This design was run with modified .lib files in place of the original ASAP7 PDK's. Gate delays, capacitances and power were changed (see the excerpt below), so these are not the results of the original ASAP7. The PDK's .lef, .gds and wire RC files are unchanged.

==> config.mk <==
export PLATFORM = asap7
export DESIGN_NAME = fetch_control_unit
export DESIGN_NICKNAME = d
export VERILOG_FILES = /design/src/rtl/fetch_control_unit_pkg.sv /design/src/rtl/fetch_control_unit_hazard_detect.sv /design/src/rtl/fetch_control_unit.sv
export SDC_FILE = /design/constraint.sdc
export NUM_CORES = 1
export LEC_CHECK = 0
export ABC_AREA = 1
export BUFFER_PORTS_ARGS = -buffer_cell BUFx2_ASAP7_75t_R
export CORE_UTILIZATION = 45
export CORNER = WC
export CTS_CLUSTER_SIZE = 24
export DETAILED_ROUTE_END_ITERATION = 16
export HOLD_SLACK_MARGIN = 5.0
export PLACE_DENSITY = 0.69
export SLEW_MARGIN = 20
export SYNTH_ARGS = -nofsm -noshare
export SYNTH_HDL_FRONTEND = slang
export SYNTH_SLANG_ARGS = --single-unit
export WC_NLDM_LIB_FILES = /design/modified/asap7sc7p5t_AO_RVT_SS_nldm_211120.lib /design/modified/asap7sc7p5t_INVBUF_RVT_SS_nldm_220122.lib /design/modified/asap7sc7p5t_OA_RVT_SS_nldm_211120.lib /design/modified/asap7sc7p5t_SIMPLE_RVT_SS_nldm_211120.lib /design/modified/asap7sc7p5t_SEQ_RVT_SS_nldm_220123.lib
==> constraint.sdc <==
# times in ps, capacitances in fF
create_clock -name clk -period 680 [get_ports clk]
set_clock_uncertainty 5 [all_clocks]
set_input_delay 68 -clock clk [delete_from_list [all_inputs] [get_ports clk]]
set_output_delay 68 -clock clk [all_outputs]
set_load 1 [all_outputs]
==> src/rtl/fetch_control_unit_pkg.sv <==
// Shared definitions for the IF-stage fetch control unit.
package fetch_control_unit_pkg;

  localparam int unsigned ADDR_W_DEF = 16;
  localparam logic [15:0] NOP_INSTR  = 16'h0000;

  typedef enum logic [2:0] {
    BOOT   = 3'd0,
    RUN    = 3'd1,
    BFLUSH = 3'd2,
    STALL  = 3'd3,
    HALT   = 3'd4
  } fetchState_t;

endpackage

==> src/rtl/fetch_control_unit_hazard_detect.sv <==
// Load-use hazard compare between the load in ID/EX and the sources in IF/ID.
module fcu_hazard_detect #(
  parameter int unsigned REG_W = 4
) (
  input  logic             idexMemRead,
  input  logic [REG_W-1:0] idexRd,
  input  logic [REG_W-1:0] ifidRs,
  input  logic [REG_W-1:0] ifidRt,
  output logic             loadUse
);

  // Register 0 is hardwired, so a load into it never creates a dependency.
  always_comb begin
    loadUse = idexMemRead && (idexRd != '0) && ((idexRd == ifidRs) || (idexRd == ifidRt));
  end

endmodule

==> src/rtl/fetch_control_unit.sv <==
// IF-stage sequencer: PC source/write, IF/ID enable/flush and ID/EX bubble control.
module fetch_control_unit
  import fetch_control_unit_pkg::*;
#(
  parameter int unsigned ADDR_W         = ADDR_W_DEF,
  parameter int unsigned REG_W          = 4,
  parameter int unsigned BOOT_CYCLES    = 2,
  parameter int unsigned BRANCH_PENALTY = 1
) (
  input  logic              clk,
  input  logic              rst,
  input  logic              branch_taken,
  input  logic [ADDR_W-1:0] branch_target,
  input  logic              idex_mem_read,
  input  logic [REG_W-1:0]  idex_rd,
  input  logic [REG_W-1:0]  ifid_rs,
  input  logic [REG_W-1:0]  ifid_rt,
  input  logic              md_busy,
  input  logic              halt,
  output logic              pc_src_sel,
  output logic [ADDR_W-1:0] branch_to_pc,
  output logic              pc_write,
  output logic              ifid_enable,
  output logic              ifid_flush,
  output logic              idex_bubble,
  output logic [2:0]        fetch_state,
  output logic [15:0]       stall_count
);

  localparam logic [3:0] BOOT_LAST = 4'(BOOT_CYCLES - 1);
  localparam logic [3:0] PEN_LOAD  = 4'(BRANCH_PENALTY - 1);

  fetchState_t       state, stateNext;
  logic [3:0]        cnt, cntNext;
  logic              pending, pendingNext;
  logic [ADDR_W-1:0] pendTarget, pendTargetNext;
  logic              loadUse;
  logic              takeBranch;
  logic [ADDR_W-1:0] takeTarget;

  fcu_hazard_detect #(
    .REG_W(REG_W)
  ) uHazard (
    .idexMemRead(idex_mem_read),
    .idexRd     (idex_rd),
    .ifidRs     (ifid_rs),
    .ifidRt     (ifid_rt),
    .loadUse    (loadUse)
  );

  assign fetch_state = state;

  // State, shared boot/penalty counter and deferred-branch registers.
  always_ff @(posedge clk or negedge rst) begin
    if (!rst) begin
      state      <= BOOT;
      cnt        <= '0;
      pending    <= 1'b0;
      pendTarget <= '0;
    end else begin
      state      <= stateNext;
      cnt        <= cntNext;
      pending    <= pendingNext;
      pendTarget <= pendTargetNext;
    end
  end

  // Next state and zero-latency control outputs.
  always_comb begin
    stateNext      = state;
    cntNext        = cnt;
    pendingNext    = pending;
    pendTargetNext = pendTarget;
    takeBranch     = 1'b0;
    takeTarget     = branch_target;
    pc_src_sel     = 1'b0;
    branch_to_pc   = '0;
    pc_write       = 1'b0;
    ifid_enable    = 1'b0;
    ifid_flush     = 1'b0;
    idex_bubble    = 1'b0;

    case (state)
      BOOT: begin
        ifid_flush = 1'b1;
        if (cnt == BOOT_LAST) begin
          stateNext = RUN;
          cntNext   = '0;
        end else begin
          cntNext = cnt + 4'd1;
        end
      end
      RUN: begin
        if (halt) begin
          ifid_flush = 1'b1;
          stateNext  = HALT;
        end else if (branch_taken) begin
          takeBranch = 1'b1;
        end else if (loadUse) begin
          idex_bubble = 1'b1;
        end else if (md_busy) begin
          stateNext = STALL;
        end else begin
          pc_write    = 1'b1;
          ifid_enable = 1'b1;
        end
      end
      BFLUSH: begin
        pc_write   = 1'b1;
        ifid_flush = 1'b1;
        cntNext    = cnt - 4'd1;
        if (cnt <= 4'd1) stateNext = RUN;
      end
      STALL: begin
        if (md_busy) begin
          if (branch_taken) begin
            pendingNext    = 1'b1;
            pendTargetNext = branch_target;
          end
        end else begin
          // A branch resolving on the release cycle is newer than any latched one.
          pendingNext = 1'b0;
          stateNext   = RUN;
          if (branch_taken) begin
            takeBranch = 1'b1;
          end else if (pending) begin
            takeBranch = 1'b1;
            takeTarget = pendTarget;
          end else begin
            pc_write    = 1'b1;
            ifid_enable = 1'b1;
          end
        end
      end
      HALT: begin
        ifid_flush = 1'b1;
      end
      default: begin
        ifid_flush = 1'b1;
        stateNext  = BOOT;
      end
    endcase

    if (takeBranch) begin
      pc_src_sel   = 1'b1;
      branch_to_pc = takeTarget;
      pc_write     = 1'b1;
      ifid_flush   = 1'b1;
      if (BRANCH_PENALTY > 1) begin
        stateNext = BFLUSH;
        cntNext   = PEN_LOAD;
      end else begin
        stateNext = RUN;
      end
    end
  end

  // Saturating count of post-boot cycles in which the PC did not advance.
  always_ff @(posedge clk or negedge rst) begin
    if (!rst) begin
      stall_count <= '0;
    end else if ((state != BOOT) && !pc_write && (stall_count != 16'hFFFF)) begin
      stall_count <= stall_count + 16'd1;
    end
  end

endmodule

==> asap7_excerpts/config.mk <==
# Excerpt of asap7/config.mk
# The design's config.mk overrides what is set with ?=.
export DONT_USE_CELLS          = *x1p*_ASAP7* *xp*_ASAP7*
export DONT_USE_CELLS          += SDF* ICG*
export IO_PLACER_H             ?= M4
export IO_PLACER_V             ?= M5
export MIN_ROUTING_LAYER       ?= M2
export MIN_CLK_ROUTING_LAYER   ?= M4
export MAX_ROUTING_LAYER       ?= M7
==> asap7_excerpts/tech.lef <==
# Excerpt of asap7/lef/asap7_tech_1x_201209.lef
LAYER M1
  TYPE ROUTING ;
  DIRECTION VERTICAL ;
  PITCH 0.036 ;
  WIDTH 0.018 ;
END M1
LAYER M2
  TYPE ROUTING ;
  DIRECTION HORIZONTAL ;
  WIDTH 0.018 ;
  PITCH 0.045 0.036 ;
END M2
LAYER M3
  TYPE ROUTING ;
  DIRECTION VERTICAL ;
  PITCH 0.036 ;
  WIDTH 0.018 ;
END M3
LAYER M4
  TYPE ROUTING ;
  DIRECTION HORIZONTAL ;
  PITCH 0.048 ;
  WIDTH 0.024 ;
END M4
LAYER M5
  TYPE ROUTING ;
  DIRECTION VERTICAL ;
  PITCH 0.048 ;
  WIDTH 0.024 ;
END M5
LAYER M6
  TYPE ROUTING ;
  DIRECTION HORIZONTAL ;
  PITCH 0.064 ;
  WIDTH 0.032 ;
END M6
LAYER M7
  TYPE ROUTING ;
  DIRECTION VERTICAL ;
  PITCH 0.064 ;
  WIDTH 0.032 ;
  TYPE ROUTING ;
  DIRECTION VERTICAL ;
END M7
# Excerpt of asap7/lef/asap7sc7p5t_28_R_1x_220121a.lef
SITE asap7sc7p5t
  CLASS CORE ;
  SIZE 0.054 BY 0.270 ;
END asap7sc7p5t
==> asap7_excerpts/setRC.tcl <==
# Excerpt of asap7/setRC.tcl
# kohm/um and fF/um, for estimates until the routed wires are extracted.
set_layer_rc -layer M2 -resistance 4.62311E-02 -capacitance 1.84542E-01
set_layer_rc -layer M3 -resistance 3.63251E-02 -capacitance 1.53955E-01
set_layer_rc -layer M4 -resistance 2.03083E-02 -capacitance 1.89434E-01
set_layer_rc -layer M5 -resistance 1.93005E-02 -capacitance 1.71593E-01
set_layer_rc -layer M6 -resistance 1.18619E-02 -capacitance 1.76146E-01
set_layer_rc -layer M7 -resistance 1.25311E-02 -capacitance 1.47030E-01
set_wire_rc -signal -resistance 3.23151E-02 -capacitance 1.73323E-01
set_wire_rc -clock -resistance 5.13971E-02 -capacitance 1.44549E-01
==> asap7_excerpts/modified/cells.lib <==
/* modified .lib (not the original values) */
/* An excerpt, not the whole library; the values are the modified ones that the flow read. Cells:
   for some kinds of gate, the type with the most instances after synthesis (run 1). It also covers
   part of the worst setup path after synthesis (run 1). Delay tables are given for some arcs of
   that path, cut to the rows and columns near its slews and loads. Of an arc's conditions, only
   those that set its delay on the path are kept. Further tables are examples, with their first few
   index points only. Units and nominal conditions, the same in each file, are given once.
   Everything else is left out. */
/* /design/modified/asap7sc7p5t_AO_RVT_SS_nldm_211120.lib (modified) */
library (asap7sc7p5t_AO_RVT_SS_nldm_211120) {
  delay_model : table_lookup;
  capacitive_load_unit (1,ff);
  leakage_power_unit : "1pW";
  time_unit : "1ps";
  voltage_unit : "1V";
  input_threshold_pct_fall : 50;
  input_threshold_pct_rise : 50;
  nom_voltage : 0.63;
  output_threshold_pct_fall : 50;
  output_threshold_pct_rise : 50;
  slew_lower_threshold_pct_fall : 10;
  slew_lower_threshold_pct_rise : 10;
  slew_upper_threshold_pct_fall : 90;
  slew_upper_threshold_pct_rise : 90;
  lu_table_template (delay_template_7x7_x1) {
    variable_1 : input_net_transition;
    variable_2 : total_output_net_capacitance;
  }
  cell (AO21x1_ASAP7_75t_R) {
    area : 0.08748;
    leakage_power () {
      value : 3318.79;
    }
    pin (Y) {
      direction : output;
      function : "(A1 * A2) + (B)";
    }
    pin (A1) {
      direction : input;
      capacitance : 0.545376;
      rise_capacitance : 0.545376;
      fall_capacitance : 0.537484;
    }
    pin (A2) {
      direction : input;
      capacitance : 0.559947;
      rise_capacitance : 0.559695;
      fall_capacitance : 0.559947;
    }
    pin (B) {
      direction : input;
      capacitance : 0.560889;
      rise_capacitance : 0.556861;
      fall_capacitance : 0.560889;
    }
  }
  cell (AOI21x1_ASAP7_75t_R) {
    area : 0.11664;
    pin (Y) {
      direction : output;
      function : "(!A1 * !B) + (!A2 * !B)";
      timing () {
        related_pin : "B";
        timing_sense : negative_unate;
        timing_type : combinational;
        when : "(A1 * !A2)";
        cell_rise (delay_template_7x7_x1) {
          index_1 ("40, 80, 160");
          index_2 ("0.36, 0.72");
          values ( \
            "40.4657, 46.4844", \
            "50.6246, 58.7811", \
            "63.3483, 74.016" \
          );
        }
      }
    }
    pin (A1) {
      direction : input;
      capacitance : 1.09122;
      rise_capacitance : 1.08206;
      fall_capacitance : 1.09122;
    }
    pin (A2) {
      direction : input;
      capacitance : 0.938473;
      rise_capacitance : 0.938473;
      fall_capacitance : 0.936089;
    }
    pin (B) {
      direction : input;
      capacitance : 1.13033;
      rise_capacitance : 1.13033;
      fall_capacitance : 1.12809;
    }
  }
}
/* /design/modified/asap7sc7p5t_INVBUF_RVT_SS_nldm_220122.lib (modified) */
library (asap7sc7p5t_INVBUF_RVT_SS_nldm_211120) {
  lu_table_template (delay_template_7x7_x1) {
    variable_1 : input_net_transition;
    variable_2 : total_output_net_capacitance;
  }
  cell (BUFx12f_ASAP7_75t_R) {
    area : 0.26244;
    pin (Y) {
      direction : output;
      function : "A";
      timing () {
        related_pin : "A";
        timing_sense : positive_unate;
        timing_type : combinational;
        cell_rise (delay_template_7x7_x1) {
          index_1 ("20, 40, 80");
          index_2 ("11.52, 23.04");
          values ( \
            "33.4087, 41.065", \
            "40.5892, 48.1974", \
            "50.7979, 58.6282" \
          );
        }
      }
    }
    pin (A) {
      direction : input;
      capacitance : 2.41513;
      rise_capacitance : 2.41513;
      fall_capacitance : 2.41405;
    }
  }
  cell (BUFx2_ASAP7_75t_R) {
    area : 0.0729;
    leakage_power () {
      value : 3356.9;
    }
    pin (Y) {
      direction : output;
      function : "A";
    }
    pin (A) {
      direction : input;
      capacitance : 0.562215;
      rise_capacitance : 0.562215;
      fall_capacitance : 0.562076;
    }
  }
  cell (INVx1_ASAP7_75t_R) {
    area : 0.04374;
    leakage_power () {
      value : 742.516;
    }
    pin (Y) {
      direction : output;
      function : "!A";
    }
    pin (A) {
      direction : input;
      capacitance : 0.561403;
      rise_capacitance : 0.561403;
      fall_capacitance : 0.560769;
    }
  }
  cell (INVx2_ASAP7_75t_R) {
    area : 0.05832;
    pin (Y) {
      direction : output;
      function : "!A";
      timing () {
        related_pin : "A";
        timing_sense : negative_unate;
        timing_type : combinational;
        cell_rise (delay_template_7x7_x1) {
          index_1 ("20, 40, 80");
          index_2 ("1.44, 2.88");
          values ( \
            "18.9033, 25.3992", \
            "25.026, 34.1162", \
            "33.0609, 45.6545" \
          );
        }
      }
    }
    pin (A) {
      direction : input;
      capacitance : 1.07608;
      rise_capacitance : 1.07608;
      fall_capacitance : 1.07442;
    }
  }
  cell (INVx4_ASAP7_75t_R) {
    area : 0.08748;
    pin (Y) {
      direction : output;
      function : "!A";
      timing () {
        related_pin : "A";
        timing_sense : negative_unate;
        timing_type : combinational;
        cell_rise (delay_template_7x7_x1) {
          index_1 ("80, 160");
          index_2 ("5.76, 11.52");
          values ( \
            "45.7917, 64.4935", \
            "60.5631, 86.7259" \
          );
        }
      }
    }
    pin (A) {
      direction : input;
      capacitance : 2.10581;
      rise_capacitance : 2.10581;
      fall_capacitance : 2.10396;
    }
  }
}
/* /design/modified/asap7sc7p5t_OA_RVT_SS_nldm_211120.lib (modified) */
library (asap7sc7p5t_OA_RVT_SS_nldm_211120) {
  lu_table_template (delay_template_7x7_x1) {
    variable_1 : input_net_transition;
    variable_2 : total_output_net_capacitance;
  }
  cell (OA21x2_ASAP7_75t_R) {
    area : 0.10206;
    leakage_power () {
      value : 3369.17;
    }
    pin (Y) {
      direction : output;
      function : "(A1 * B) + (A2 * B)";
      timing () {
        related_pin : "A1";
        timing_sense : positive_unate;
        timing_type : combinational;
        cell_rise (delay_template_7x7_x1) {
          index_1 ("5, 10, 20");
          index_2 ("1.44, 2.88");
          values ( \
            "44.692, 53.2793", \
            "46.958, 55.5571", \
            "52.0674, 60.6255" \
          );
        }
      }
    }
    pin (A1) {
      direction : input;
      capacitance : 0.425794;
      rise_capacitance : 0.421915;
      fall_capacitance : 0.425794;
    }
    pin (A2) {
      direction : input;
      capacitance : 0.450627;
      rise_capacitance : 0.450627;
      fall_capacitance : 0.44998;
    }
    pin (B) {
      direction : input;
      capacitance : 0.441235;
      rise_capacitance : 0.441235;
      fall_capacitance : 0.436204;
    }
  }
}
/* /design/modified/asap7sc7p5t_SIMPLE_RVT_SS_nldm_211120.lib (modified) */
library (asap7sc7p5t_SIMPLE_RVT_SS_nldm_211120) {
  lu_table_template (delay_template_7x7_x1) {
    variable_1 : input_net_transition;
    variable_2 : total_output_net_capacitance;
  }
  power_lut_template (power_template_7x7_x1) {
    variable_1 : input_transition_time;
    variable_2 : total_output_net_capacitance;
  }
  cell (AND3x1_ASAP7_75t_R) {
    area : 0.08748;
    leakage_power () {
      value : 3075.91;
    }
    pin (Y) {
      direction : output;
      function : "(A * B * C)";
      timing () {
        related_pin : "A";
        timing_sense : positive_unate;
        timing_type : combinational;
        cell_rise (delay_template_7x7_x1) {
          index_1 ("5, 10, 20");
          index_2 ("0.72, 1.44, 2.88");
          values ( \
            "54.3698, 64.2605, 81.4194", \
            "56.4221, 66.2545, 83.4624", \
            "61.1265, 70.9877, 88.1835" \
          );
        }
      }
    }
    pin (A) {
      direction : input;
      capacitance : 0.444421;
      rise_capacitance : 0.443107;
      fall_capacitance : 0.444421;
    }
    pin (B) {
      direction : input;
      capacitance : 0.414018;
      rise_capacitance : 0.414018;
      fall_capacitance : 0.406607;
    }
    pin (C) {
      direction : input;
      capacitance : 0.413378;
      rise_capacitance : 0.413378;
      fall_capacitance : 0.404535;
    }
  }
  cell (NAND2x1_ASAP7_75t_R) {
    area : 0.08748;
    leakage_power () {
      value : 1213.68;
    }
    pin (Y) {
      direction : output;
      function : "(!A) + (!B)";
      timing () {
        related_pin : "A";
        timing_sense : negative_unate;
        timing_type : combinational;
        cell_rise (delay_template_7x7_x1) {
          index_1 ("5, 10, 20");
          index_2 ("0.72, 1.44");
          values ( \
            "28.2299, 37.1812", \
            "31.3307, 40.3589", \
            "38.0025, 46.9759" \
          );
        }
      }
    }
    pin (A) {
      direction : input;
      capacitance : 0.980393;
      rise_capacitance : 0.980393;
      fall_capacitance : 0.945965;
    }
    pin (B) {
      direction : input;
      capacitance : 0.979911;
      rise_capacitance : 0.979813;
      fall_capacitance : 0.979911;
    }
  }
  cell (NOR2x1_ASAP7_75t_R) {
    area : 0.08748;
    leakage_power () {
      value : 2880.89;
    }
    pin (Y) {
      direction : output;
      function : "(!A * !B)";
      timing () {
        related_pin : "B";
        timing_sense : negative_unate;
        timing_type : combinational;
        cell_fall (delay_template_7x7_x1) {
          index_1 ("20, 40, 80");
          index_2 ("2.88, 5.76");
          values ( \
            "26.6724, 40.9157", \
            "34.269, 48.5264", \
            "46.8385, 64.0345" \
          );
        }
      }
      internal_power () {
        related_pin : "B";
        rise_power (power_template_7x7_x1) {
          index_1 ("5, 10");
          index_2 ("0.72, 1.44, 2.88");
          values ( \
            "0.128925, 0.130802, 0.131832", \
            "0.125469, 0.127719, 0.129602" \
          );
        }
      }
    }
    pin (A) {
      direction : input;
      capacitance : 0.940205;
      rise_capacitance : 0.913092;
      fall_capacitance : 0.940205;
    }
    pin (B) {
      direction : input;
      capacitance : 0.955654;
      rise_capacitance : 0.955654;
      fall_capacitance : 0.953931;
    }
  }
  cell (NOR3x2_ASAP7_75t_R) {
    area : 0.2916;
    pin (Y) {
      direction : output;
      function : "(!A * !B * !C)";
      timing () {
        related_pin : "C";
        timing_sense : negative_unate;
        timing_type : combinational;
        cell_rise (delay_template_7x7_x1) {
          index_1 ("20, 40, 80, 160");
          index_2 ("2.88, 5.76");
          values ( \
            "27.1233, 36.552", \
            "31.2053, 40.8537", \
            "36.1438, 47.1289", \
            "41.1613, 54.4239" \
          );
        }
      }
    }
    pin (A) {
      direction : input;
      capacitance : 2.50344;
      rise_capacitance : 2.50344;
      fall_capacitance : 2.49566;
    }
    pin (B) {
      direction : input;
      capacitance : 2.43679;
      rise_capacitance : 2.37101;
      fall_capacitance : 2.43679;
    }
    pin (C) {
      direction : input;
      capacitance : 2.24021;
      rise_capacitance : 2.15452;
      fall_capacitance : 2.24021;
    }
  }
  cell (OR4x1_ASAP7_75t_R) {
    area : 0.10206;
    leakage_power () {
      value : 2096.89;
    }
    pin (Y) {
      direction : output;
      function : "(A) + (B) + (C) + (D)";
      timing () {
        related_pin : "A";
        timing_sense : positive_unate;
        timing_type : combinational;
        cell_rise (delay_template_7x7_x1) {
          index_1 ("5, 10, 20");
          index_2 ("0.72, 1.44");
          values ( \
            "24.7465, 31.0108", \
            "27.1521, 33.4176", \
            "31.691, 37.9695" \
          );
        }
      }
    }
    pin (A) {
      direction : input;
      capacitance : 0.515209;
      rise_capacitance : 0.515209;
      fall_capacitance : 0.512588;
    }
    pin (B) {
      direction : input;
      capacitance : 0.474188;
      rise_capacitance : 0.468237;
      fall_capacitance : 0.474188;
    }
    pin (C) {
      direction : input;
      capacitance : 0.470443;
      rise_capacitance : 0.463091;
      fall_capacitance : 0.470443;
    }
    pin (D) {
      direction : input;
      capacitance : 0.4882;
      rise_capacitance : 0.479221;
      fall_capacitance : 0.4882;
    }
  }
  cell (TIEHIx1_ASAP7_75t_R) {
    area : 0.04374;
    leakage_power () {
      value : 1.9072;
    }
    pin (H) {
      direction : output;
      function : "1";
    }
  }
  cell (XOR2x2_ASAP7_75t_R) {
    area : 0.16038;
    leakage_power () {
      value : 7373.03;
    }
    pin (Y) {
      direction : output;
      function : "(A * !B) + (!A * B)";
      timing () {
        related_pin : "A";
        timing_sense : positive_unate;
        timing_type : combinational;
        when : "!B";
        cell_rise (delay_template_7x7_x1) {
          index_1 ("5, 10, 20");
          index_2 ("1.44, 2.88");
          values ( \
            "33.3685, 39.5361", \
            "34.8399, 40.9943", \
            "37.3745, 43.5287" \
          );
        }
      }
      internal_power () {
        related_pin : "B";
        when : "!A";
        rise_power (power_template_7x7_x1) {
          index_1 ("5, 10");
          index_2 ("1.44, 2.88, 5.76");
          values ( \
            "0.18941, 0.195203, 0.201714", \
            "0.188247, 0.193807, 0.200371" \
          );
        }
      }
    }
    pin (A) {
      direction : input;
      capacitance : 0.915035;
      rise_capacitance : 0.846188;
      fall_capacitance : 0.915035;
    }
    pin (B) {
      direction : input;
      capacitance : 0.973248;
      rise_capacitance : 0.973248;
      fall_capacitance : 0.964604;
    }
  }
}
/* /design/modified/asap7sc7p5t_SEQ_RVT_SS_nldm_220123.lib (modified) */
library (asap7sc7p5t_SEQ_RVT_SS_nldm_220123) {
  lu_table_template (delay_template_7x7) {
    variable_1 : input_net_transition;
    variable_2 : total_output_net_capacitance;
  }
  power_lut_template (passive_power_template_7x1) {
    variable_1 : input_transition_time;
  }
  cell (DFFASRHQNx1_ASAP7_75t_R) {
    area : 0.37908;
    leakage_power () {
      value : 4725.18;
    }
    pin (QN) {
      direction : output;
      function : "IQN";
      timing () {
        related_pin : "CLK";
        timing_sense : non_unate;
        timing_type : rising_edge;
        cell_fall (delay_template_7x7) {
          index_1 ("5, 10");
          index_2 ("1.44, 2.88, 5.76");
          values ( \
            "113.02, 130.906, 156.799", \
            "115.355, 133.245, 159.12" \
          );
        }
      }
    }
    pin (CLK) {
      direction : input;
      capacitance : 0.368885;
      rise_capacitance : 0.368885;
      fall_capacitance : 0.368387;
      internal_power () {
        when : "(!D * !RESETN * !SETN * !QN)";
        rise_power (passive_power_template_7x1) {
          index_1 ("5, 10");
          values ( \
            "0.271703, 0.269691" \
          );
        }
      }
    }
    pin (D) {
      direction : input;
      capacitance : 0.448639;
      rise_capacitance : 0.448639;
      fall_capacitance : 0.443439;
    }
    pin (RESETN) {
      direction : input;
      capacitance : 0.598421;
      rise_capacitance : 0.598421;
      fall_capacitance : 0.595906;
    }
    pin (SETN) {
      direction : input;
      capacitance : 0.872448;
      rise_capacitance : 0.872448;
      fall_capacitance : 0.872015;
    }
    ff (IQN,IQNN) {
      clear : "!SETN";
      clocked_on : "CLK";
      next_state : "!D";
      preset : "!RESETN";
    }
  }
}
Results with the modified .lib:
-- Word-level counts from Yosys, hierarchy flattened
Cells that the tools add are included.
Widths: inputs -> output; s select.
- register bits: 40
- input port bits: 34
- output and inout port bits: 40
- logic and storage cells: 80
- add/subtract/negate cells: 3
- order comparisons: 1
- equality and inequality tests: 16
- mux-type cells: 42
- reduce and logical (&&, ||, !) cells: 13
- operators by type and width (kind ; number):
    $mux 16 ; 5
    $mux 3 ; 8
    $mux 1 ; 22
    $add 16x1->16 const B ; 1
    $ne 16x16->1 const B ; 1
    $pmux 3 s5 ; 1
    $ne 4x4->1 const B ; 3
    $ne 3x3->1 const B ; 3
    $eq 4x4->1 ; 2
    $pmux 4 s2 ; 1
    $reduce_and 7->1 ; 1
    $eq 3x2->1 const B ; 2
    $pmux 1 s2 ; 3
    $add 4x1->4 const B ; 1
    $eq 4x1->1 const B ; 1
    $le 4x1->1 const B ; 1
    $logic_and 1x1->1 ; 4
    $mux 4 ; 1
    $ne 2x2->1 const B ; 2
    $reduce_bool 4->1 ; 1
    $sub 4x1->4 const B ; 1
    $eq 3x1->1 const B ; 1
    $eq 3x3->1 const B ; 1
    $logic_not 3->1 ; 1
    other kinds (7) ; 7

-- Longest topological paths before layout
Gate-level depths: netlist (run 1).
- word-level depth: 11
- gate-level depth with buffers: 16
- depth with buffers taken out: 14

-- Hierarchy
A second synthesis (run 1) with hierarchy kept.
- cell total of the unflattened synthesis: 360
- area total of the unflattened synthesis: 46.466 µm²
- by module, submodules not included (module ; instances ; cells each ; area an instance (µm²) ; seq. area each (µm²)):
    fetch_control_unit ; 1 ; 336 ; 43.492 ; 15.163
    fcu_hazard_detect ; 1 ; 24 ; 2.974 ; 0.000

-- Worst setup path before layout (run 1)
OpenSTA, ideal clock, no wires.
- path type: flip-flop to flip-flop
- start point: reg state[2] (netlist: fetch_state[2])
- end point: reg stall_count[5]
- library setup time: 44.6 ps
- data arrival time: 597.3 ps
- data required time: 630.4 ps
- setup slack: 33.1 ps
- cell stages (with the launch flop): 13
- path buffers: 1
- period minus slack after synthesis: 646.9 ps
- cell sequence: DFFASRHQNx1 INVx4 NOR2x1 INVx2 NOR2x1 AOI21x1 INVx1 NOR3x2 INVx6 NOR2x2 BUFx12f NOR2x2 NOR2x2
- longest elaborated chain between the ends: 6
- elaborated cells on any way between the ends: 10
- classes of those cells: eq/ne (3); mux (3); reduce/logical (4)
- ends and longest elaborated chain (what ; line ; source):
    from (decl) ; fetch_control_unit.sv:33 ; fetchState_t state, stateNext;
    from (signal assigned) ; fetch_control_unit.sv:61 ; state <= stateNext;
    $eq 3x2->1 or $eq 3x1->1 (tied branches) ; fetch_control_unit.sv:83 ; case (state)
    $pmux 1 s3 or $pmux 1 s2 (tied branches) ; fetch_control_unit.sv:83 ;
    $mux 1 ; fetch_control_unit.sv:144 ; if (takeBranch) begin
    $logic_not 1->1 ; fetch_control_unit.sv:162 ; end else if ((state != BOOT) && !pc_write && (stall_count != 16'hFFFF)) begin
    $logic_and 1x1->1 (*) (2 in a row) ; fetch_control_unit.sv:162 ;
    to (signal assigned) ; fetch_control_unit.sv:163 ; stall_count <= stall_count + 16'd1;
    to (decl) ; fetch_control_unit.sv:27 ; output logic [15:0] stall_count
Mark *: on every way between the ends. The rest lies on a longest branch, timed or not.
A chain may end at the register's enable or synchronous reset.

-- Worst setup path after layout (run 1)
- start point: reg state[0] (netlist: fetch_state[0])
- end point: out branch_to_pc[6]
- longest elaborated chain between the ends: 3
- elaborated cells on any way between the ends: 5
- classes of those cells: eq/ne (2); mux (3)
- ends and longest elaborated chain (what ; line ; source):
    $eq 3x2->1 or $eq 3x1->1 (tied branches) ; fetch_control_unit.sv:83 ;
    $pmux 1 s2 or $mux 16 (tied branches) ; fetch_control_unit.sv:83 ;
    $mux 16 (*) ; fetch_control_unit.sv:144 ;
    to (decl) ; fetch_control_unit.sv:21 ; output logic [ADDR_W-1:0] branch_to_pc,
Marks and branches as above.

-- Use of the excerpt's cells after synthesis (run 1)
- instances and area (cell type ; number ; area of all instances (µm²)):
    NOR2x1 ; 78 ; 6.823
    DFFASRHQNx1 ; 40 ; 15.163
    INVx1 ; 33 ; 1.443
    XOR2x2 ; 22 ; 3.528
    AO21x1 ; 22 ; 1.925
    INVx2 ; 14 ; 0.816
    BUFx2 ; 10 ; 0.729
    AOI21x1 ; 6 ; 0.700
    AND3x1 ; 6 ; 0.525
    NAND2x1 ; 5 ; 0.437
    OA21x2 ; 3 ; 0.306
    INVx4 ; 2 ; 0.175
    NOR3x2 ; 1 ; 0.292
    BUFx12f ; 1 ; 0.262
    OR4x1 ; 1 ; 0.102
    TIEHIx1 ; 1 ; 0.044
    other types (16) ; 84 ; 12.349
    all cells ; 329 ; 45.621

-- Worst setup path after synthesis (run 1), arc by arc
OpenSTA, ideal clock, no wires.
- path type: flip-flop to flip-flop
- clock arrival at the launching flip-flop: 0.0 ps
- arc by arc (cell type ; timing arc ; edges ; input transition (ps) ; load capacitance (fF) ; arc delay (ps)):
    DFFASRHQNx1 ; CLK to QN ; rise to fall ; 0.0 ; 4.04 ; 139.0
    INVx4 ; A to Y ; fall to rise ; 89.4 ; 6.92 ; 51.5
    NOR2x1 ; B to Y ; rise to fall ; 63.0 ; 3.53 ; 45.1
    INVx2 ; A to Y ; fall to rise ; 49.3 ; 2.15 ; 31.7
    NOR2x1 ; B to Y ; rise to fall ; 37.3 ; 3.79 ; 37.8
    AOI21x1 ; B to Y ; fall to rise ; 70.5 ; 0.56 ; 52.5
    INVx1 ; A to Y ; rise to fall ; 64.0 ; 2.24 ; 45.3
    NOR3x2 ; C to Y ; fall to rise ; 48.7 ; 3.13 ; 33.2
    INVx6 ; A to Y ; rise to fall ; 42.8 ; 10.34 ; 33.4
    NOR2x2 ; B to Y ; fall to rise ; 35.5 ; 7.08 ; 40.4
    BUFx12f ; A to Y ; rise to rise ; 60.4 ; 19.27 ; 51.0
    NOR2x2 ; B to Y ; rise to fall ; 35.0 ; 1.92 ; 21.3
    NOR2x2 ; B to Y ; fall to rise ; 31.5 ; 0.45 ; 15.2
- data arrival time: 597.3 ps
- data required time: 630.4 ps
- setup slack: 33.1 ps

Results with the modified .lib:
==> run summary, run 1 <==
Yosys cell types -> 32
Mapped Area -> 45.6 um^2
setup violators final -> 18
Pins Over Slew Limit -> 0
Vias/cell -> 5.76
setup total negative slack -> -226 ps
Slew headroom -> 48.6%
CP Class -> reg -> out
Critical Path Source Type -> register
Max Root-Sink Buffers -> 2
CTS Buf Count -> 5
Avg WL per Cell -> 1.53 um
# DRC -> 0
fin crit period -> 698 ps
share of layout cells above drive strength 1 -> 44.5%
Critical Path AT -> 625 ps
CTS tree -> done
CP bufs+invs -> 5
htree depth -> 2
net count reported at finish -> 514
row count -> 36
Synth Register Bits -> 40
Post-Synthesis Cells -> 329
initial DRC count -> 45
vias in the first global route -> 3151
Antenna Nets Post-Route -> 0
DIE AREA -> 146 um^2
delay-heaviest family, CP -> buffers and inverters
Fillers -> 542
Global Route Usage Sum -> 7.32%
Chip Width -> 12.1 um
gr ovfl total -> 0
PortBufs -> 73
failing checks -> negative setup slack
outcome -> finished with violations
DP HPWL -> 636 um
clock-pin slew on the worst setup and hold paths -> 58 ps
clock latency on the worst-skew pair -> 89 ps
instance count on the critical path -> 10
Sinks on Clock Net -> 40
RSZ-0062 raised after global routing -> true
largest net degree at the start of global routing -> 33
max_cap viols -> 0
Tot Pwr -> 164 uW
gpl congestion -> 0.536
DR vias -> 3183
P&R area growth vs syn -> 29.7%
worst hold-check path type -> in -> async
Critical-path top delay cell -> DFFASRHQNx1
Max VDD drop -> 0.00200 V
PD cells -> 2780 nW/um^2
CP Max Fanout -> 8
Boundary Pins -> 74
TritonRoute pass-1 iters -> 3
Max Fclk -> 1.43 GHz
die height -> 12.1 um
Worst Reg2Reg Path Length in Cells -> 14
Crit. End Element -> primary output
crit path cell chain -> BUFx3 > NOR2x2 > INVx2 > NOR2x2 > INVx3 > NOR2x2 > AND3x4 > BUFx6f > AOI211x1 > BUFx2
final period utilization -> 103%
Avg Inst Size Synth -> 0.139 um^2
synth warn -> 1
Post-Route WL -> 848 um
Hold Vio Cnt, Final -> 0
first-pass GRT wire length -> 1420 um
Seq/Total Area, Yosys -> 33.2%
most frequent CP cell -> NOR2x2
CP peak stage delay -> 122 ps
Initial Util -> 47.0%
Core Area -> 97.1 um^2
# diodes -> 0
Leak -> 1.31 uW
Final WS setup -> -18.2 ps
required time at the worst-slack endpoint -> 607 ps
Root Buffer -> BUFx2
worst-margin pin slew -> 164 ps
==> area by class of cell <==
| type | count | area [um^2] | area share, % |
|---|---|---|---|
| Clock buffer | 6 | 0.452 | 0.764 |
| Multi-Input combinational cell | 220 | 26.7 | 45.0 |
| Clock inverter | 2 | 0.117 | 0.197 |
| Inverter | 53 | 2.81 | 4.75 |
| Tie cell | 40 | 1.75 | 2.96 |
| Sequential cell | 40 | 15.2 | 25.6 |
| Tap cell | 72 | 2.10 | 3.55 |
| Timing Repair Buffer | 120 | 10.1 | 17.1 |
==> synth_stat cells (all sizes together) <==
cell type  number  share of area [%]
DFFASRHQN      40                 33
TIEHI           1              0.096
NAND2           6                1.3
NOR2          103                 23
OAI21           2               0.51
AND2            5               0.96
INV            53                6.2
OA21            3               0.67
NOR3           24                8.7
OR4             1               0.22
AOI21           6                1.5
OA22            1               0.32
AND4            1               0.22
XOR2           22                7.7
AOI211         15                5.8
AO21           22                4.2
AND3            7                1.6
BUF            15                3.1
AOI22           1               0.32
XNOR2           1               0.35
==> registers in the layout, summed over array words and instances (netlist names) <==
signal	count
pendTarget	16
fetch_state	3
pending	1
stall_count	16
cnt	4
==> routing by layer <==
metal | vias up | global-route usage, % | wire length, um
M1 | 1279 | - | -
M2 | 1710 | 16.3 | 318
M4 | 45 | 2.25 | 64
M5 | 0 | 3.03 | 43
M7 | - | 0 | 0
M3 | 149 | 14.4 | 422
M6 | 0 | 0 | 0
==> per-stage QoR <==
| stage | setup WS (ps) | util, % | instances | hold slack, ps | instance area (um^2) |
|---|---|---|---|---|---|
| 3_5_place_dp | 7.81 | 56.1 | 510 | 78.6 | 54.4 |
| 6_report | -18.2 | 60.9 | 553 | 17.3 | 59.2 |
| 5_1_grt | -49.4 | 60.9 | 553 | 10.6 | 59.2 |
| 3_3_place_gp | 21.9 | 56.1 | 510 | 77.5 | 54.4 |
| 2_1_floorplan | 33.1 | - | 368 | 27.4 | 47.3 |
| 4_1_cts | -20.4 | 59.3 | 540 | 17.2 | 57.6 |
==> worst paths after layout <==
path	slack, ps	endpoint	startpoint
worst min-delay path	17	fetch_state[0]	rst
worst min register to register	140	stall_count[13]	stall_count[13]
max in group asynchronous	584	pendTarget[12]	rst
min in group clk	21	pendTarget[14]	branch_target[14]
worst max-delay path	-18	branch_to_pc[6]	fetch_state[0]
worst max register to register	26	stall_count[15]	fetch_state[0]
==> kinds of logic (layout without fill, tap and decap cells) <==
family	Yosys count	after routing	share of synthesized area (%)
XOR/XNOR	23	23	8.09
AO/OA/AOI/OAI	50	50	13.3
AND/OR/NAND/NOR	147	147	36.0
flip-flops	40	40	33.2
other	1	40	0.0959
buffers and inverters	68	181	9.30
==> cells in the final DEF (no fill, tap or decap), types with 2 or more instances in the layout <==
cell	instances
BUFx2	104
NOR2x1	75
DFFASRHQNx1	40
TIEHIx1	40
INVx1	33
NOR2x2	28
NOR3x1	22
AO21x1	22
XOR2x2	22
INVx2	16
AOI211x1	15
BUFx6f	9
BUFx3	7
AOI21x1	6
AND2x2	5
AND3x1	5
NAND2x1	4
OA21x2	3
BUFx4f	3
INVx3	2
INVx4	2
NOR3x2	2
AND3x4	2
INVx6	2
NAND2x2	2
OAI21x1	2
BUFx12f	2
==> report_power, final <==
| group | internal, uW | leakage, uW | switching [uW] | total, uW |
|---|---|---|---|---|
| Clock | 8.60 | 0.0124 | 16.5 | 25.1 |
| Sequential | 68.7 | 0.116 | 6.54 | 75.3 |
| Combinational | 32.1 | 1.18 | 30.7 | 64.0 |
==> timing repair <==
action | in CTS | in global routing
hold buffers | 2 | 0
resized for setup | 19 | 13
hold endpoints to repair | 15 | 0
endpoints found under the setup margin | 20 | 35
gates cloned | 3 | 1
setup buffers | 17 | 12
pin swaps | 10 | 12
==> worst register-to-register path: stages, from the launching register on <==
cell	delay, ps
DFFASRHQNx1	122
BUFx3	51
BUFx2	38
BUFx2	31
BUFx2	30
BUFx2	31
BUFx2	39
NAND2x2	41
NOR2x1	29
INVx1	26
OAI21x1	47
BUFx10	61
NOR3x1	28
NOR2x1	19
INVx1	21
Power figures use the tool's default switching activity.
==> run 2: changes to the inputs <==
CORE_UTILIZATION = 56   (was 45)
GPL_ROUTABILITY_DRIVEN = 0   (was unset)
PLACE_DENSITY = 0.82   (was 0.69)
SYNTH_HIERARCHICAL = 1   (was unset)
SYNTH_MINIMUM_KEEP_SIZE = 0   (was unset)
Results with the modified .lib:
==> run 2 against run 1 <==
The run now ends clean. Sequential power up 93%. First-iteration DRC count up 2.2%. Routed wire length up 1.3%. Design area down 4.8%. Utilization up 8.8 points. Non-clock buffer count down 26. Synthesized cell count up 9.4%. Count of clock-buffer cells in the layout down 1. Critical path type unchanged. Largest cell class unchanged. Largest power group is now combinational logic.
==> run summary, run 2 <==
outcome -> finished clean
Chip Width -> 11.1 um (-7.9%)
main combinational cell family by area after synthesis -> simple AND/OR/NAND/NOR gates
gr ovfl total -> 0 (unchanged)
htree depth -> 2 (unchanged)
commonest non-fill, non-tap cell in the layout -> BUFx2
Critical Path AT -> 603 ps (-22 ps)
Slew headroom -> 49.4% (+0.84 points)
Hold Vio Cnt, Final -> 0 (unchanged)
share of layout cells above drive strength 1 -> 41.2% (-3.3 points)
Fillers -> 477 (-12%)
M3 Wirelength -> 431 um (+2.1%)
setup violators final -> 0 (-18)
Mapped Area -> 46.5 um^2 (+1.9%)
CP peak stage delay -> 135 ps (+13 ps)
Tot Pwr -> 400 uW (+140%)
Hold WS -> 17.8 ps (+0.474 ps)
Comb power frac -> 57.6% (+19 points)
most common cell in the netlist -> NOR2x1
Cell Int Power -> 228 uW (+110%)
Max Fclk -> 1.48 GHz (+3.2%)
Avg Inst Size Synth -> 0.129 um^2 (-6.9%)
DR vias -> 3326 (+4.5%)
post-placement cell area -> 54.8 um^2 (+0.72%)
Crit. End Element -> primary output
Seq/Total Area, Yosys -> 32.6% (-0.60 points)
Global Route Usage Sum -> 8.58% (+1.3 points)
PortBufs -> 73 (unchanged)
vias in the first global route -> 3127 (-0.76%)
synth warn -> 33 (+32)
Pins Over Slew Limit -> 0 (unchanged)
register-to-register setup slack -> 35 ps (+9 ps)
DP HPWL -> 659 um (+3.6%)
CP Max Fanout -> 16 (+8)
CP Class -> reg -> out
row count -> 33 (-8.3%)
CP bufs+invs -> 4 (-1)
critical register-to-register path startpoint -> stall_count[4]
post-synth top area share -> 32.6% (-0.60 points)
crit path cell chain -> BUFx3 > NOR2x2 > INVx3 > OR4x1 > BUFx10 > AND2x2 > OA21x2 > BUFx2
largest net degree at the start of global routing -> 33 (unchanged)
commonest non-fill, non-tap cells in the layout -> BUFx2 (93), NOR2x1 (88), INVx1 (42)
Flop pwr share -> 36.2% (-9.6 points)
adder-cell share of the synthesized area -> 0% (unchanged)
power share of the clock group -> 6.2% (-9.1 points)
post-synthesis compound-gate area fraction -> 13.2% (-0.12 points)
largest area contributor in the netlist -> DFFASRHQNx1
# DRC -> 0 (unchanged)
Synth Register Bits -> 40 (unchanged)
Critical Path Source Type -> register
die height -> 11.1 um (-7.9%)
clock latency on the worst-skew pair -> 90 ps (about the same)
CTS Buf Count -> 5 (unchanged)
instance count on the critical path -> 8 (-2)
final period utilization -> 99.5% (-3.2 points)
DIE AREA -> 123 um^2 (-15%)
Post-Route WL -> 859 um (+1.3%)
Psw -> 170 uW (+220%)
delay-heaviest family, CP -> buffers and inverters
Worst Reg2Reg Path Length in Cells -> 8 (-6)
Vias/cell -> 6.03 (+4.7%)
Final WS setup -> 3.74 ps (+22.0 ps)
RSZ-0062 raised after global routing -> true
Max VDD drop -> 0.00226 V (+13%)
clock-pin slew on the worst setup and hold paths -> 60 ps (+2 ps)
Worst R2R End -> stall_count[11]
DRT M2 WL -> 315 um (-0.94%)
hold path depth -> 2
dpl ws -> 22.8 ps (+15.0 ps)
async set-reset flop share out of synthesis -> 100% (unchanged)
worst hold-check path type -> in -> reg
Initial Util -> 57.5% (+11 points)
TritonRoute pass-1 iters -> 5 (+2)
Antenna Nets Post-Route -> 0 (unchanged)
net count reported at finish -> 519 (+0.97%)
post-route cell area -> 56.3 um^2 (-4.8%)
dominant cells by area after synthesis -> DFFASRHQNx1 (33%), NOR2x1 (17%), XOR2x2 (8.6%)
first-pass GRT wire length -> 1390 um (-2.0%)
Yosys cell types -> 28 (-13%)
initial DRC count -> 46 (+2.2%)
max_cap viols -> 0 (unchanged)
utilization of the core after routing -> 69.7% (+8.8 points)
fraction of the mapped netlist area in simple logic gates -> 35.2% (-0.72 points)
P&R area growth vs syn -> 21.2%
fin crit period -> 676 ps (-22.0 ps)
worst-margin pin slew -> 162 ps (-2.68 ps)
top flop regs -> pendTarget x16, stall_count x16, cnt x4
post-synthesis xor/xnor area fraction -> 9.01% (+0.92 points)
Leak -> 1.05 uW (-20%)
Post-Synthesis Cells -> 360 (+9.4%)
M4 WL -> 75 um (+17%)
Root Buffer -> BUFx2
PD cells -> 7100 nW/um^2 (+160%)
# diodes -> 0 (unchanged)
Core Area -> 80.8 um^2 (-17%)
Critical-path top delay cell -> DFFASRHQNx1
CTS tree -> done
Boundary Pins -> 74 (unchanged)
crit path capture -> branch_to_pc[14]
ys flop type -> DFFASRHQNx1
Max Root-Sink Buffers -> 2 (unchanged)
Avg WL per Cell -> 1.56 um (+1.5%)
Post-synth top cells -> NOR2x1 (88), INVx1 (42), DFFASRHQNx1 (40), XOR2x2 (25), AO21x1 (22)
CP Launch Point -> fetch_state[0]
Sw Share -> 42.6% (+10 points)
required time at the worst-slack endpoint -> 607 ps (about the same)
Sinks on Clock Net -> 40 (unchanged)
-- run 2: cell count changes in the layout (fill, tap and decap cells not counted), sizes merged, moves of 12 or more --
cell	change
AND2	+12
BUF	-27
OA21	+15
AOI211	-15
OAI21	+15
-- run 2: cell families after synthesis --
| group | after synthesis |
|---|---|
| other | 1 |
| and+or+nand+nor | 159 |
| AOI/OAI and AO/OA | 60 |
| xor gates and xnor gates | 26 |
| buffers and inverters | 74 |
| DFF | 40 |
-- run 2: metrics by stage --
step	instances	setup TNS (ps)
2_1_floorplan	399	0
3_3_place_gp	535	0
3_5_place_dp	535	0
4_1_cts	547	0
5_1_grt	552	-119
6_report	552	0
-- run 2: worst min path at each step --
stage | start | to | slack [ps]
finish | branch_target[6] | pendTarget[6] | 18
global route | branch_target[6] | pendTarget[6] | 9
CTS | branch_target[3] | pendTarget[3] | 14
detailed placement | rst | pendTarget[2] | 89
global placement | rst | pendTarget[2] | 87
floorplan | rst | cnt[0] | 27
-- run 2: routing by layer --
metal  global-route usage (%)  up-vias  part of all wire [%]
M1                          -     1307                     -
M2                       18.3     1816                    37
M3                       17.9      159                    50
M4                       2.92       44                   8.7
M5                       2.66        0                   4.2
M6                          0        0                     0
M7                          0        -                     0
-- run 2: cell type report --
cell class                      count  area (um^2)  area share [%]
Clock inverter                      3        0.204           0.362
Timing Repair Buffer               94         7.16            12.7
Inverter                           59         3.08            5.46
Tie cell                           40         1.75            3.11
Tap cell                           66         1.92            3.42
Sequential cell                    40         15.2            26.9
Clock buffer                        5        0.365           0.647
Multi-Input combinational cell    245         26.7            47.4
-- run 2: what timing repair did --
action                                  CTS  global route
hold buffers                              2             0
endpoints found under the setup margin   16            16
hold endpoints to repair                 21             0
setup buffers                             1             5
gates cloned                              1             0
gates resized for setup                   9             1
-- run 2: worst register-to-register path: stages (launching register included) --
cell and delay, ps:
DFFASRHQNx1 154, NOR2x1 53, NAND2x1 84, NOR3x1 51
INVx1 33, OAI21x1 42, NOR2x2 68, INVx4 63
OAI21x1 49
-- run 2: power groups by stage --
stage	Clock [uW]	Sequential, uW	Combinational, uW
2_1_floorplan	0	146	192
3_3_place_gp	0	147	220
3_5_place_dp	0	148	223
4_1_cts	25.1	145	227
5_1_grt	26.7	147	242
6_report	24.7	145	230
